[src/rtl/mem_arbiter.sv]
// mem_arbiter: core port 0 has absolute priority; port 1 is a one-entry
// buffered master with a starvation flag. Optional stats: MEM_ARB_STATS_EN.
module mem_arbiter #(
  parameter int STARVE_LIMIT = 64,
  parameter int CNT_W = $clog2(STARVE_LIMIT) + 1
) (
  input  logic        clk_i,
  input  logic        rst_ni,
  input  logic [31:0] p0_addr_i,
  input  logic        p0_rstrb_i,
  input  logic [3:0]  p0_wmask_i,
  input  logic [31:0] p0_wdata_i,
  output logic [31:0] p0_rdata_o,
  input  logic        p1_valid_i,
  output logic        p1_ready_o,
  input  logic        p1_we_i,
  input  logic [31:0] p1_addr_i,
  input  logic [3:0]  p1_wmask_i,
  input  logic [31:0] p1_wdata_i,
  output logic        p1_rvalid_o,
  output logic [31:0] p1_rdata_o,
  output logic        starve_o,
`ifdef MEM_ARB_STATS_EN
  output logic [31:0] p0_cnt_o,
  output logic [31:0] p1_cnt_o,
  output logic [31:0] conflict_cnt_o,
`endif
  output logic [31:0] mem_addr_o,
  output logic        mem_rstrb_o,
  input  logic [31:0] mem_rdata_i,
  output logic [3:0]  mem_wmask_o,
  output logic [31:0] mem_wdata_o
);

  typedef enum logic [1:0] {IDLE, PEND, RESP} state_t;

  state_t      state, state_nx;
  logic        b_we;
  logic [29:0] b_word;
  logic [3:0]  b_wmask;
  logic [31:0] b_wdata;
  logic [CNT_W-1:0] cnt;
  logic        p0_active;
  logic        issue;
  logic        unused_addr_bits;

  assign unused_addr_bits = ^{p0_addr_i[1:0], p1_addr_i[1:0]};
  assign p0_active  = p0_rstrb_i | (|p0_wmask_i);
  assign issue      = (state == PEND) & ~p0_active;
  assign p0_rdata_o = mem_rdata_i;
  assign starve_o   = (cnt >= CNT_W'(STARVE_LIMIT));

  always_comb begin
    state_nx    = state;
    p1_ready_o  = 1'b0;
    p1_rvalid_o = 1'b0;
    mem_addr_o  = {p0_addr_i[31:2], 2'b00};
    mem_rstrb_o = p0_rstrb_i;
    mem_wmask_o = p0_wmask_i;
    mem_wdata_o = p0_wdata_i;
    unique case (state)
      IDLE: begin
        p1_ready_o = 1'b1;
        if (p1_valid_i) state_nx = PEND;
      end
      PEND: begin
        // the core has no stall input, so port 1 only uses idle core cycles
        if (!p0_active) begin
          mem_addr_o  = {b_word, 2'b00};
          mem_rstrb_o = ~b_we;
          mem_wmask_o = b_we ? b_wmask : 4'b0000;
          mem_wdata_o = b_wdata;
          state_nx    = RESP;
        end
      end
      RESP: begin
        p1_rvalid_o = 1'b1;
        state_nx    = IDLE;
      end
      default: state_nx = IDLE;
    endcase
  end

  always_ff @(posedge clk_i or negedge rst_ni) begin
    if (!rst_ni) begin
      state      <= IDLE;
      b_we       <= 1'b0;
      b_word     <= '0;
      b_wmask    <= '0;
      b_wdata    <= '0;
      p1_rdata_o <= '0;
      cnt        <= '0;
    end else begin
      state <= state_nx;
      if (state == IDLE && p1_valid_i) begin
        b_we    <= p1_we_i;
        b_word  <= p1_addr_i[31:2];
        b_wmask <= p1_wmask_i;
        b_wdata <= p1_wdata_i;
      end
      if (issue && !b_we) p1_rdata_o <= mem_rdata_i;
      if (state != PEND || issue) cnt <= '0;
      else if (cnt < CNT_W'(STARVE_LIMIT)) cnt <= cnt + 1'b1;
    end
  end

`ifdef MEM_ARB_STATS_EN
  always_ff @(posedge clk_i or negedge rst_ni) begin
    if (!rst_ni) begin
      p0_cnt_o       <= '0;
      p1_cnt_o       <= '0;
      conflict_cnt_o <= '0;
    end else begin
      if (p0_active) p0_cnt_o <= p0_cnt_o + 1'b1;
      if (issue) p1_cnt_o <= p1_cnt_o + 1'b1;
      if (state == PEND && p0_active)
        conflict_cnt_o <= conflict_cnt_o + 1'b1;
    end
  end
`endif

endmodule
[config.mk]
export PLATFORM = ihp-sg13g2
export DESIGN_NAME = mem_arbiter
export DESIGN_NICKNAME = d
export VERILOG_FILES = /design/src/rtl/mem_arbiter.sv
export SDC_FILE = /design/constraint.sdc
export NUM_CORES = 1
export LEC_CHECK = 0
export ABC_CLOCK_PERIOD_IN_PS = 1900
export BUFFER_PORTS_ARGS = -buffer_cell sg13g2_buf_4
export CORE_MARGIN = 20
export CORE_UTILIZATION = 31
export DETAILED_ROUTE_END_ITERATION = 12
export PLACE_DENSITY = 0.57
export SYNTH_ARGS = -nofsm -noshare
export SYNTH_HDL_FRONTEND = slang
export SYNTH_SLANG_ARGS = --single-unit
[constraint.sdc]
create_clock -name clk_i -period 1.9 [get_ports clk_i]
set_input_delay 0.475 -clock clk_i [delete_from_list [all_inputs] [get_ports clk_i]]
set_output_delay 0.475 -clock clk_i [all_outputs]
set_load 0.005 [all_outputs]
==> results of run 1 <==
per-stage QoR:
stage	hold WS, ns	power, mW
finish	0.317	8.59
detailed placement	0.310	6.74
global placement	0.304	6.72
CTS	0.319	8.69
floorplan	0.290	5.72
global route	0.326	8.97
flip-flops by register name (all words and copies together), names as in the netlist:
register    count
state           2
cnt             7
b_wdata        32
p1_rdata_o     32
b_wmask         4
b_word         30
b_we            1
critical path: stages:
cell     delay (ns)
buf_4          0.06
nor3_2         0.10
nand3_1        0.10
buf_4          0.10
buf_8          0.09
buf_8          0.08
buf_16         0.07
mux2_1         0.13
buf_4          0.09
what timing repair did:
action                     CTS  global route
pin swaps                    1             0
setup buffers                1             1
setup endpoints to repair   57            57
resized for setup            1             6
how the worst min path moves through the flow:
stage	start	endpoint	cells after the start
2_1_floorplan	cnt[5]	cnt[5]	2
3_3_place_gp	cnt[5]	cnt[5]	2
3_5_place_dp	cnt[0]	cnt[0]	2
4_1_cts	cnt[0]	cnt[0]	2
5_1_grt	b_word[24]	b_word[24]	1
6_report	b_wmask[2]	b_wmask[2]	1
power by group:
| part | switching [mW] | internal [mW] |
|---|---|---|
| combinational | 0.518 | 1.27 |
| clock | 0.649 | 1.27 |
| sequential | 0.367 | 4.52 |
final cells by class:
cell class / count / area [um2] / area share [%]
Sequential cell: 108 / 5290 / 36.9
Clock buffer: 17 / 749 / 5.23
Clock inverter: 4 / 21.8 / 0.152
Tie cell: 2 / 14.5 / 0.101
Multi-Input combinational cell: 201 / 3340 / 23.3
Timing Repair Buffer: 351 / 4900 / 34.2
Inverter: 3 / 16.3 / 0.114
synthesized netlist by cell type (all sizes together):
library cell  number
or4                2
nor3               2
nand2              3
nor2b              4
inv                3
mux2             161
xnor2              2
buf               55
a21o               4
tielo              1
o21ai              5
nand3              2
nand2b             2
a21oi              3
nand4              1
nand3b             1
and4               1
dfrbpq           108
or3                3
nor2               5
kinds of logic (layout without fill, tap and decap cells):
kind of cell / Yosys count / count (layout) / share of synthesized area [%]
multiplexers: 161 / 161 / 31.4
flip-flops: 108 / 108 / 56.8
buffers and inverters: 58 / 375 / 7.33
AND/OR/NAND/NOR: 26 / 26 / 2.73
AO/OA/AOI/OAI: 12 / 12 / 1.32
XOR/XNOR: 2 / 2 / 0.312
other: 1 / 2 / 0.0779
routing by layer:
metal	GRT usage, %	vias up	part of all wire, %
Metal4	0	0	0.43
Metal1	-	1988	-
Metal2	17.6	1739	54
Metal5	0	-	0
Metal3	11.9	16	46
==> results.cfg, run 1 <==
[routing]
wl_per_cell_um = 35.9
wirelength_um = 24600
wl_metal3_um = 11300
drt_iter0_drc = 106
firstDrtPassIters = 4
wl_metal2_um = 13200
dr_wl_metal4_um = 106
ant_nets = 0
drc = 0
via_per_inst = 5.46
vias = 3743

[synth]
yosysWarnings = 1
ys_ff_latch = 108
syn_area_mm2 = 0.00931
yosysUniqueCellTypes = 25
syn_inst = 368
yosys.area.top_type_share_pct = 56.8
ys_seq_area_share_pct = 56.8
synth.avg_cell_area_um2 = 25.3
synth_area_leaders = dfrbpq_1 57%, mux2_1 31%, buf_1 2.8%
synth_top_cell_by_area = dfrbpq_1

[clocking]
clk_pin_slew_ns = 0.03
clockBufferDepth = 2
cts.sinks = 108
clk_latency_ns = 0.30
ctsHtreeMaxLevel = 4
cts_root_buf = buf_8
numCtsBuffers = 17
cts_tree = done
holdBufCountCts = 0

[timing]
max-slew-margin-rel_pct = 85.2
drv_fanout = 1
fin_ws_ns = 0.105
hold_viol = 0
fmax_ghz = 0.557
finClkSkew_ns = 0.00429
period_share_pct = 94.5
finalCriticalPeriod_ns = 1.79
worst_slew_pin_slew_ns = 0.372
slew_viol_final = 0
finalSetupViolations = 0
setup_tns_ns = 0
rsz0062_at_grt = no

[final_layout]
fill_cells = 1611
finalNonFillerCells = 686
final_layout_size_suffix_gt1_share_pct = 50.0
diodes = 0
area_delta_synth_final_pct = 54.0
finalNetCount = 857
design_area_mm2 = 0.0143
final_cell_mix = 311 x buf_4, 158 x mux2_1, 107 x dfrbpq_1
final_common_cell = buf_4
final_util_pct = 48.8

[global_route]
grt_max_degree = 17
grt_pass1_wl_um = 35700
antenna_found_initial = 0
grt_util_all_layers_pct = 7.24
grt.overflow.total = 0
grt_pass1_vias = 4431

[setup_path]
r2r_slack_ns = 0.74
reg2reg_from = state[1]
crit_start = p0_rstrb_i
worstPathMaxFanout = 8
cp.required_ns = 1.42
arrival_ns = 1.32
rr_endpoint = b_word[16]
critPathKind = primary input to output pin
reg2reg_depth = 6
end_kind = output pin
cp-endpoint = mem_addr_o[18]
crit_path_start_kind = primary input

[die]
dieArea_mm2 = 0.0455
num_tap_cells = 0
die_height_um = 213
pin_count = 309
row_count = 45
floorplan.initialDensity_pct = 31.7
die_x_um = 213
core_mm2 = 0.0294

[placement]
place_inst = 663
place_area_mm2 = 0.0135
pre_cts_ws_ns = -0.0431
numPortBuffers = 302
place_congestion = 0.606
dp_hpwl_um = 21200

[min_path]
min_path_type = register to register

[power_and_ir_drop]
ir_drop_mv = 12.4
p_leak_nw = 1090
power.density_mw_per_mm2 = 599

[status]
status = complete, but fails checks
violations = max-fanout violations

[run]
max_cap_viol_count = 0
(Power assumes the default switching activity.)
==> inputs of run 2 (changes only) <==
- ABC_AREA: unset -> 1
- SETUP_SLACK_MARGIN: unset -> 0.15
- SLEW_MARGIN: unset -> 20
==> run 2 against run 1 <==
Effect of this change:
- the flow still finishes with violations (max-fanout violations)
- synthesized area up 2.5%
- first-iteration DRC count decreased by 9.4%
- critical path depth unchanged
- flip-flop and latch count did not move
- setup slack got worse by 0.085 ns
- power is 1.6% lower
- critical endpoint is now mem_wdata_o[3]
- largest cell class unchanged
==> results.cfg, run 2 <==
[min_path]
min_path_type = register to register

[power_and_ir_drop]
power.density_mw_per_mm2 = 566
p_leak_nw = 1060
fin_total_pwr_mw = 8.45
ir_drop_mv = 6.64

[routing]
via_per_inst = 4.90
vias = 4801
drt_iter0_drc = 96
ant_nets = 0
wirelength_um = 26400
drc = 0
wl_per_cell_um = 27.0
firstDrtPassIters = 4

[placement]
numPortBuffers = 302
place_congestion = 0.614
dp_hpwl_um = 23000

[timing]
worst_slew_pin_slew_ns = 0.238
finalSetupViolations = 0
drv_fanout = 1
period_share_pct = 98.9
hold_viol = 0
rsz0062_at_grt = yes
hold_ws_ns = 0.293
max-slew-margin-rel_pct = 90.5
finClkSkew_ns = 0.00452
setup_tns_ns = 0
fmax_ghz = 0.532
slew_viol_final = 0
finalCriticalPeriod_ns = 1.88

[clocking]
cts_tree = done
cts.sinks = 108
numCtsBuffers = 17
ctsHtreeMaxLevel = 4
clk_pin_slew_ns = 0.03
cts_root_buf = buf_8
clk_latency_ns = 0.30
clockBufferDepth = 2

[synth]
synth_area_leaders = dfrbpq_1 55%, o21ai_1 9.3%, nand2_1 8.0%
synth.avg_cell_area_um2 = 14.8
yosys-top-cells-count = 108 x dfrbpq_1, 105 x nand2_1, 103 x inv_1
yosysWarnings = 1
yosys.area.top_type_share_pct = 55.4
syn_area_mm2 = 0.00954
synth-compound-area-share_pct = 15.4
ys.flop_type = dfrbpq_1
synth_comb_area_leader = compound AO/OA/AOI/OAI gates
syn_inst = 643
synthXorXnorAreaFrac_pct = 0.152
yosysUniqueCellTypes = 22
ys_ff_latch = 108
synth_top_cell_by_area = dfrbpq_1
ys_seq_area_share_pct = 55.4
synth-simple-area-share_pct = 14.8
synthMuxAreaShare_pct = 0.951
yosysMostFrequentCell = dfrbpq_1

[setup_path]
end_kind = output pin
worstPathMaxFanout = 8
reg2reg_depth = 13
arrival_ns = 1.40
critPathKind = primary input to output pin
reg2reg_from = state[1]
cp.required_ns = 1.42
crit_start = p0_wmask_i[0]
cpPeakStageDelay_ns = 0.13
r2r_slack_ns = 0.47
cp_cell_sequence = buf_4 -> nor3_2 -> buf_2 -> nand3_1 -> buf_4 -> buf_8 -> buf_4 -> o21ai_1 -> buf_4
crit_path_frequent_cell = buf_4
rr_endpoint = p1_rdata_o[6]
cp_slowest_cell = nor3_2
crit_path_start_kind = primary input
cp-endpoint = mem_wdata_o[3]

[die]
num_tap_cells = 0
floorplan.initialDensity_pct = 32.0
pin_count = 309
die_x_um = 215
die_height_um = 215
dieArea_mm2 = 0.0464
row_count = 45
core_mm2 = 0.0298

[final_layout]
largestRegisters = b_wdata: 32 flops, p1_rdata_o: 32 flops, b_word: 30 flops
final_common_cell = buf_4
fill_cells = 1746
area_delta_synth_final_pct = 56.5
diodes = 0
finalNetCount = 1151
final_util_pct = 50.1
final_cell_mix = 311 x buf_4, 108 x dfrbpq_1, 107 x inv_1
final_layout_size_suffix_gt1_share_pct = 36.5

[global_route]
grt.overflow.total = 0
grt_pass1_vias = 5267
grt_util_all_layers_pct = 7.56
grt_pass1_wl_um = 38300
antenna_found_initial = 0
grt_max_degree = 17

[status]
status = complete, but fails checks
violations = max-fanout violations

[run]
max_cap_viol_count = 0
==> run 2: changes by cell type in the layout (fill, tap and decap cells not counted), sizes merged, moves of 3 or more <==
cell,delta
inv,+102
o21ai,+93
a21oi,+61
nor3,+3
buf,+36
nand2,+103
mux2,-156
nor2,+67
or3,-3
a21o,-4
==> run 2: cell type report <==
cell class,instances,area (um2),area share [%]
timing repair buffer,387,5290,35.4
clock buffer,17,749,5.02
sequential,108,5290,35.4
tie,2,14.5,0.0972
clock inverter,4,21.8,0.146
multi-input combinational,357,2990,20.0
inverter,105,575,3.85
==> run 2: report_power, final <==
group / total (mW) / internal (mW) / switching (mW)
Sequential: 4.65 / 4.41 / 0.233
Combinational: 1.91 / 1.01 / 0.899
Clock: 1.89 / 1.27 / 0.625
==> run 2: what timing repair did <==
item | CTS | global route
resized for setup | 14 | 1
hold buffers | 0 | 0
pin swaps | 1 | 0
endpoints found under the setup margin | 67 | 68
setup buffers | 3 | 0
gates cloned | 0 | 0
==> run 2: stage by stage <==
step                cells  area, um2  setup slack [ns]
floorplan             644       9550             0.385
global placement      955      14000            -0.115
detailed placement    957      14000            -0.361
CTS                   980      14900           -0.0235
global route          980      14900           -0.0909
finish                980      14900            0.0201
==> run 2: how the worst min path moves through the flow <==
stage / cells after the start / startpoint / slack (ns) / endpoint
3_3_place_gp: 2 / b_word[6] / 0.28 / b_word[6]
4_1_cts: 2 / b_word[8] / 0.30 / b_word[8]
2_1_floorplan: 2 / b_wdata[0] / 0.27 / b_wdata[0]
5_1_grt: 2 / b_word[21] / 0.31 / b_word[21]
6_report: 2 / b_word[21] / 0.29 / b_word[21]
3_5_place_dp: 2 / b_word[16] / 0.29 / b_word[16]
==> run 2: logic make-up (layout without fill, tap and decap cells) <==
group / count (synthesis) / count (layout)
AND/OR/NAND/NOR: 189 / 189
flip-flops: 108 / 108
other: 1 / 2
AO/OA/AOI/OAI: 162 / 162
buffers and inverters: 177 / 513
XOR/XNOR: 1 / 1
multiplexers: 5 / 5
==> run 2: metal layers <==
metal   up-vias  routed length [um]  GRT usage, %
Metal1     2728                   -             -
Metal2     2063               12400          16.2
Metal3       10               14000          14.2
Metal4        0                  50             0
Metal5        -                   0             0
==> run 2: worst max-delay path, delay by kind of cell <==
kind,cells,cell delay (ns)
compound gates,1,0.10
buf+inv,6,0.60
simple gates,2,0.22
==> inputs of run 3 (changes only) <==
--- a/config.mk
+++ b/config.mk
@@ -13,3 +13,3 @@
 export DETAILED_ROUTE_END_ITERATION = 12
-export PLACE_DENSITY = 0.57
+export PLACE_DENSITY = 0.66
 export SETUP_SLACK_MARGIN = 0.15
--- a/constraint.sdc
+++ b/constraint.sdc
@@ -3,2 +3,2 @@
 set_output_delay 0.475 -clock clk_i [all_outputs]
-set_load 0.005 [all_outputs]
+set_load 0.02 [all_outputs]
==> run 3 against run 2 <==
Effect of this change:
- the run ends with max-fanout violations, negative setup slack unresolved
- maximum frequency down 2.2%
- flip-flop and latch count stayed put
- count of clock-buffer cells in the layout unchanged
- critical path type unchanged
- largest cell class is now non-clock buffers
- largest power group unchanged
- highest routed layer unchanged
==> results.cfg, run 3 (same netlist as run 2, synthesis figures left out) <==
[status]
status = complete, but fails checks
violations = max-fanout violations, negative setup slack

[power_and_ir_drop]
power.share.clock_pct = 21.5
seqPwrFrac_pct = 52.8
combPwrFrac_pct = 25.7
switching_share_pct = 23.2
p_switching_mw = 2.04
p_int_mw = 6.76
power.density_mw_per_mm2 = 551
p_leak_nw = 1030
ir_drop_mv = 4.61
fin_total_pwr_mw = 8.80

[setup_path]
critPathKind = primary input to output pin
cp_slowest_cell = buf_4
cpLargestDelayFamily = buffers and inverters
crit_path_frequent_cell = buf_16
end_kind = output pin
reg2reg_from = state[1]
cp.required_ns = 1.42
cp_cell_sequence = buf_16 -> nor3_2 -> buf_2 -> nand3_1 -> buf_4 -> buf_16 -> buf_16 -> buf_16 -> o21ai_1 -> buf_4
worstPathMaxFanout = 6
cpPeakStageDelay_ns = 0.15
crit_path_start_kind = primary input
reg2reg_depth = 15
cp_num_buf_inv = 7
r2r_slack_ns = 0.44
arrival_ns = 1.45
rr_endpoint = p1_rdata_o[23]

[die]
floorplan.initialDensity_pct = 32.0
die_x_um = 215
core_mm2 = 0.0298
dieArea_mm2 = 0.0464
pin_count = 309
die_height_um = 215
row_count = 45
num_tap_cells = 0

[timing]
drv_fanout = 1
hold_ws_ns = 0.291
period_share_pct = 101
fin_ws_ns = -0.0216
finClkSkew_ns = 0.00225
finalCriticalPeriod_ns = 1.92
worst_slew_pin_slew_ns = 0.245
setup_tns_ns = -0.0216
finalSetupViolations = 1
rsz0062_at_grt = yes
slew_viol_final = 0
max-slew-margin-rel_pct = 90.2
hold_viol = 0
fmax_ghz = 0.520

[final_layout]
design_area_mm2 = 0.0160
largestRegisters = b_wdata: 32 flops, p1_rdata_o: 32 flops, b_word: 30 flops
area_delta_synth_final_pct = 67.4
diodes = 0
fill_cells = 1646
finalNetCount = 1174
final_cell_mix = 300 x buf_4, 108 x dfrbpq_1, 107 x inv_1
final_layout_size_suffix_gt1_share_pct = 37.6
final_common_cell = buf_4

[clocking]
clk_pin_slew_ns = 0.03
cts_tree = done
numCtsBuffers = 17
cts.sinks = 108
cts_root_buf = buf_8
clockBufferDepth = 2
ctsHtreeMaxLevel = 4
clk_latency_ns = 0.29

[routing]
firstDrtPassIters = 4
wl_metal3_um = 14100
ant_nets = 0
vias = 4930
via_per_inst = 4.92
wl_metal2_um = 12900
drt_iter0_drc = 146
dr_wl_metal4_um = 195
wirelength_um = 27200
wl_per_cell_um = 27.1
drc = 0

[placement]
pre_cts_ws_ns = -0.144
place_congestion = 0.617
place_area_mm2 = 0.0142
numPortBuffers = 302
dp_hpwl_um = 23300

[global_route]
antenna_found_initial = 0
grt_pass1_vias = 5332
grt_max_degree = 17
grt.overflow.total = 0
grt_pass1_wl_um = 38700
grt_util_all_layers_pct = 7.61

[min_path]
hold_start = b_word[9]
whs_path_depth = 2
min_path_type = register to register
whs_endpoint = b_word[9]

[run]
max_cap_viol_count = 0
-- run 3: cell count changes in the layout (fill, tap and decap cells not counted) --
| cell | delta |
|---|---|
| buf_1 | +9 |
| buf_2 | -5 |
| buf_8 | +9 |
| nand2_1 | -5 |
| buf_16 | +21 |
| nand2_2 | +5 |
| buf_4 | -11 |
-- run 3: worst max path at each step --
stage,from,end,cells after the start
floorplan,p0_wmask_i[1],mem_wdata_o[10],6
global placement,p0_wmask_i[1],mem_wdata_o[29],9
detailed placement,p0_wmask_i[1],p1_rdata_o[23],13
CTS,p0_wmask_i[3],mem_wdata_o[22],9
global route,p0_wmask_i[1],mem_wmask_o[3],10
finish,p0_wmask_i[1],mem_wmask_o[3],10
-- run 3: stage by stage --
step                util (%)  std cells
floorplan                  -        644
global placement        47.8        975
detailed placement      47.8        976
CTS                     50.9       1000
global route            53.6       1003
finish                  53.6       1003
-- run 3: what timing repair did --
action,CTS,global route
pin swaps,6,22
setup endpoints to repair,67,69
setup buffers,3,3
hold endpoints to repair,0,0
gates resized for setup,12,60
hold buffers,0,0
-- run 3: power groups by stage --
stage | registers [mW] | logic, mW | clock network [mW]
6_report | 4.65 | 2.26 | 1.89
5_1_grt | 4.72 | 2.49 | 2.03
4_1_cts | 4.66 | 2.24 | 1.94
3_5_place_dp | 4.69 | 2.21 | 0
3_3_place_gp | 4.65 | 2.20 | 0
2_1_floorplan | 4.80 | 0.932 | 0
-- run 3: per-layer routing --
metal	share of wire, %	global-route usage, %	vias up
Metal2	47	16.2	2129
Metal3	52	14.4	26
Metal1	-	-	2775
Metal5	0	0	-
Metal4	0.72	0	0
-- run 3: area by class of cell --
class / count / area (um2) / area share [%]
inverter: 105 / 575 / 3.60
clock inverter: 4 / 21.8 / 0.136
sequential: 108 / 5290 / 33.1
tie: 2 / 14.5 / 0.0909
multi-input combinational: 357 / 3010 / 18.8
timing repair buffer: 410 / 6320 / 39.5
clock buffer: 17 / 749 / 4.69
-- run 3: worst reg2reg max path, stage delays in order (launching register included) --
cell and delay [ns]:
dfrbpq_1 0.18, inv_2 0.03, nand2_1 0.06, inv_2 0.04
nand3_1 0.08, buf_4 0.11, buf_16 0.09, buf_8 0.08
nor2_2 0.05, buf_1 0.08, buf_2 0.10, buf_1 0.11
buf_8 0.08, buf_2 0.10, buf_1 0.09, o21ai_1 0.06
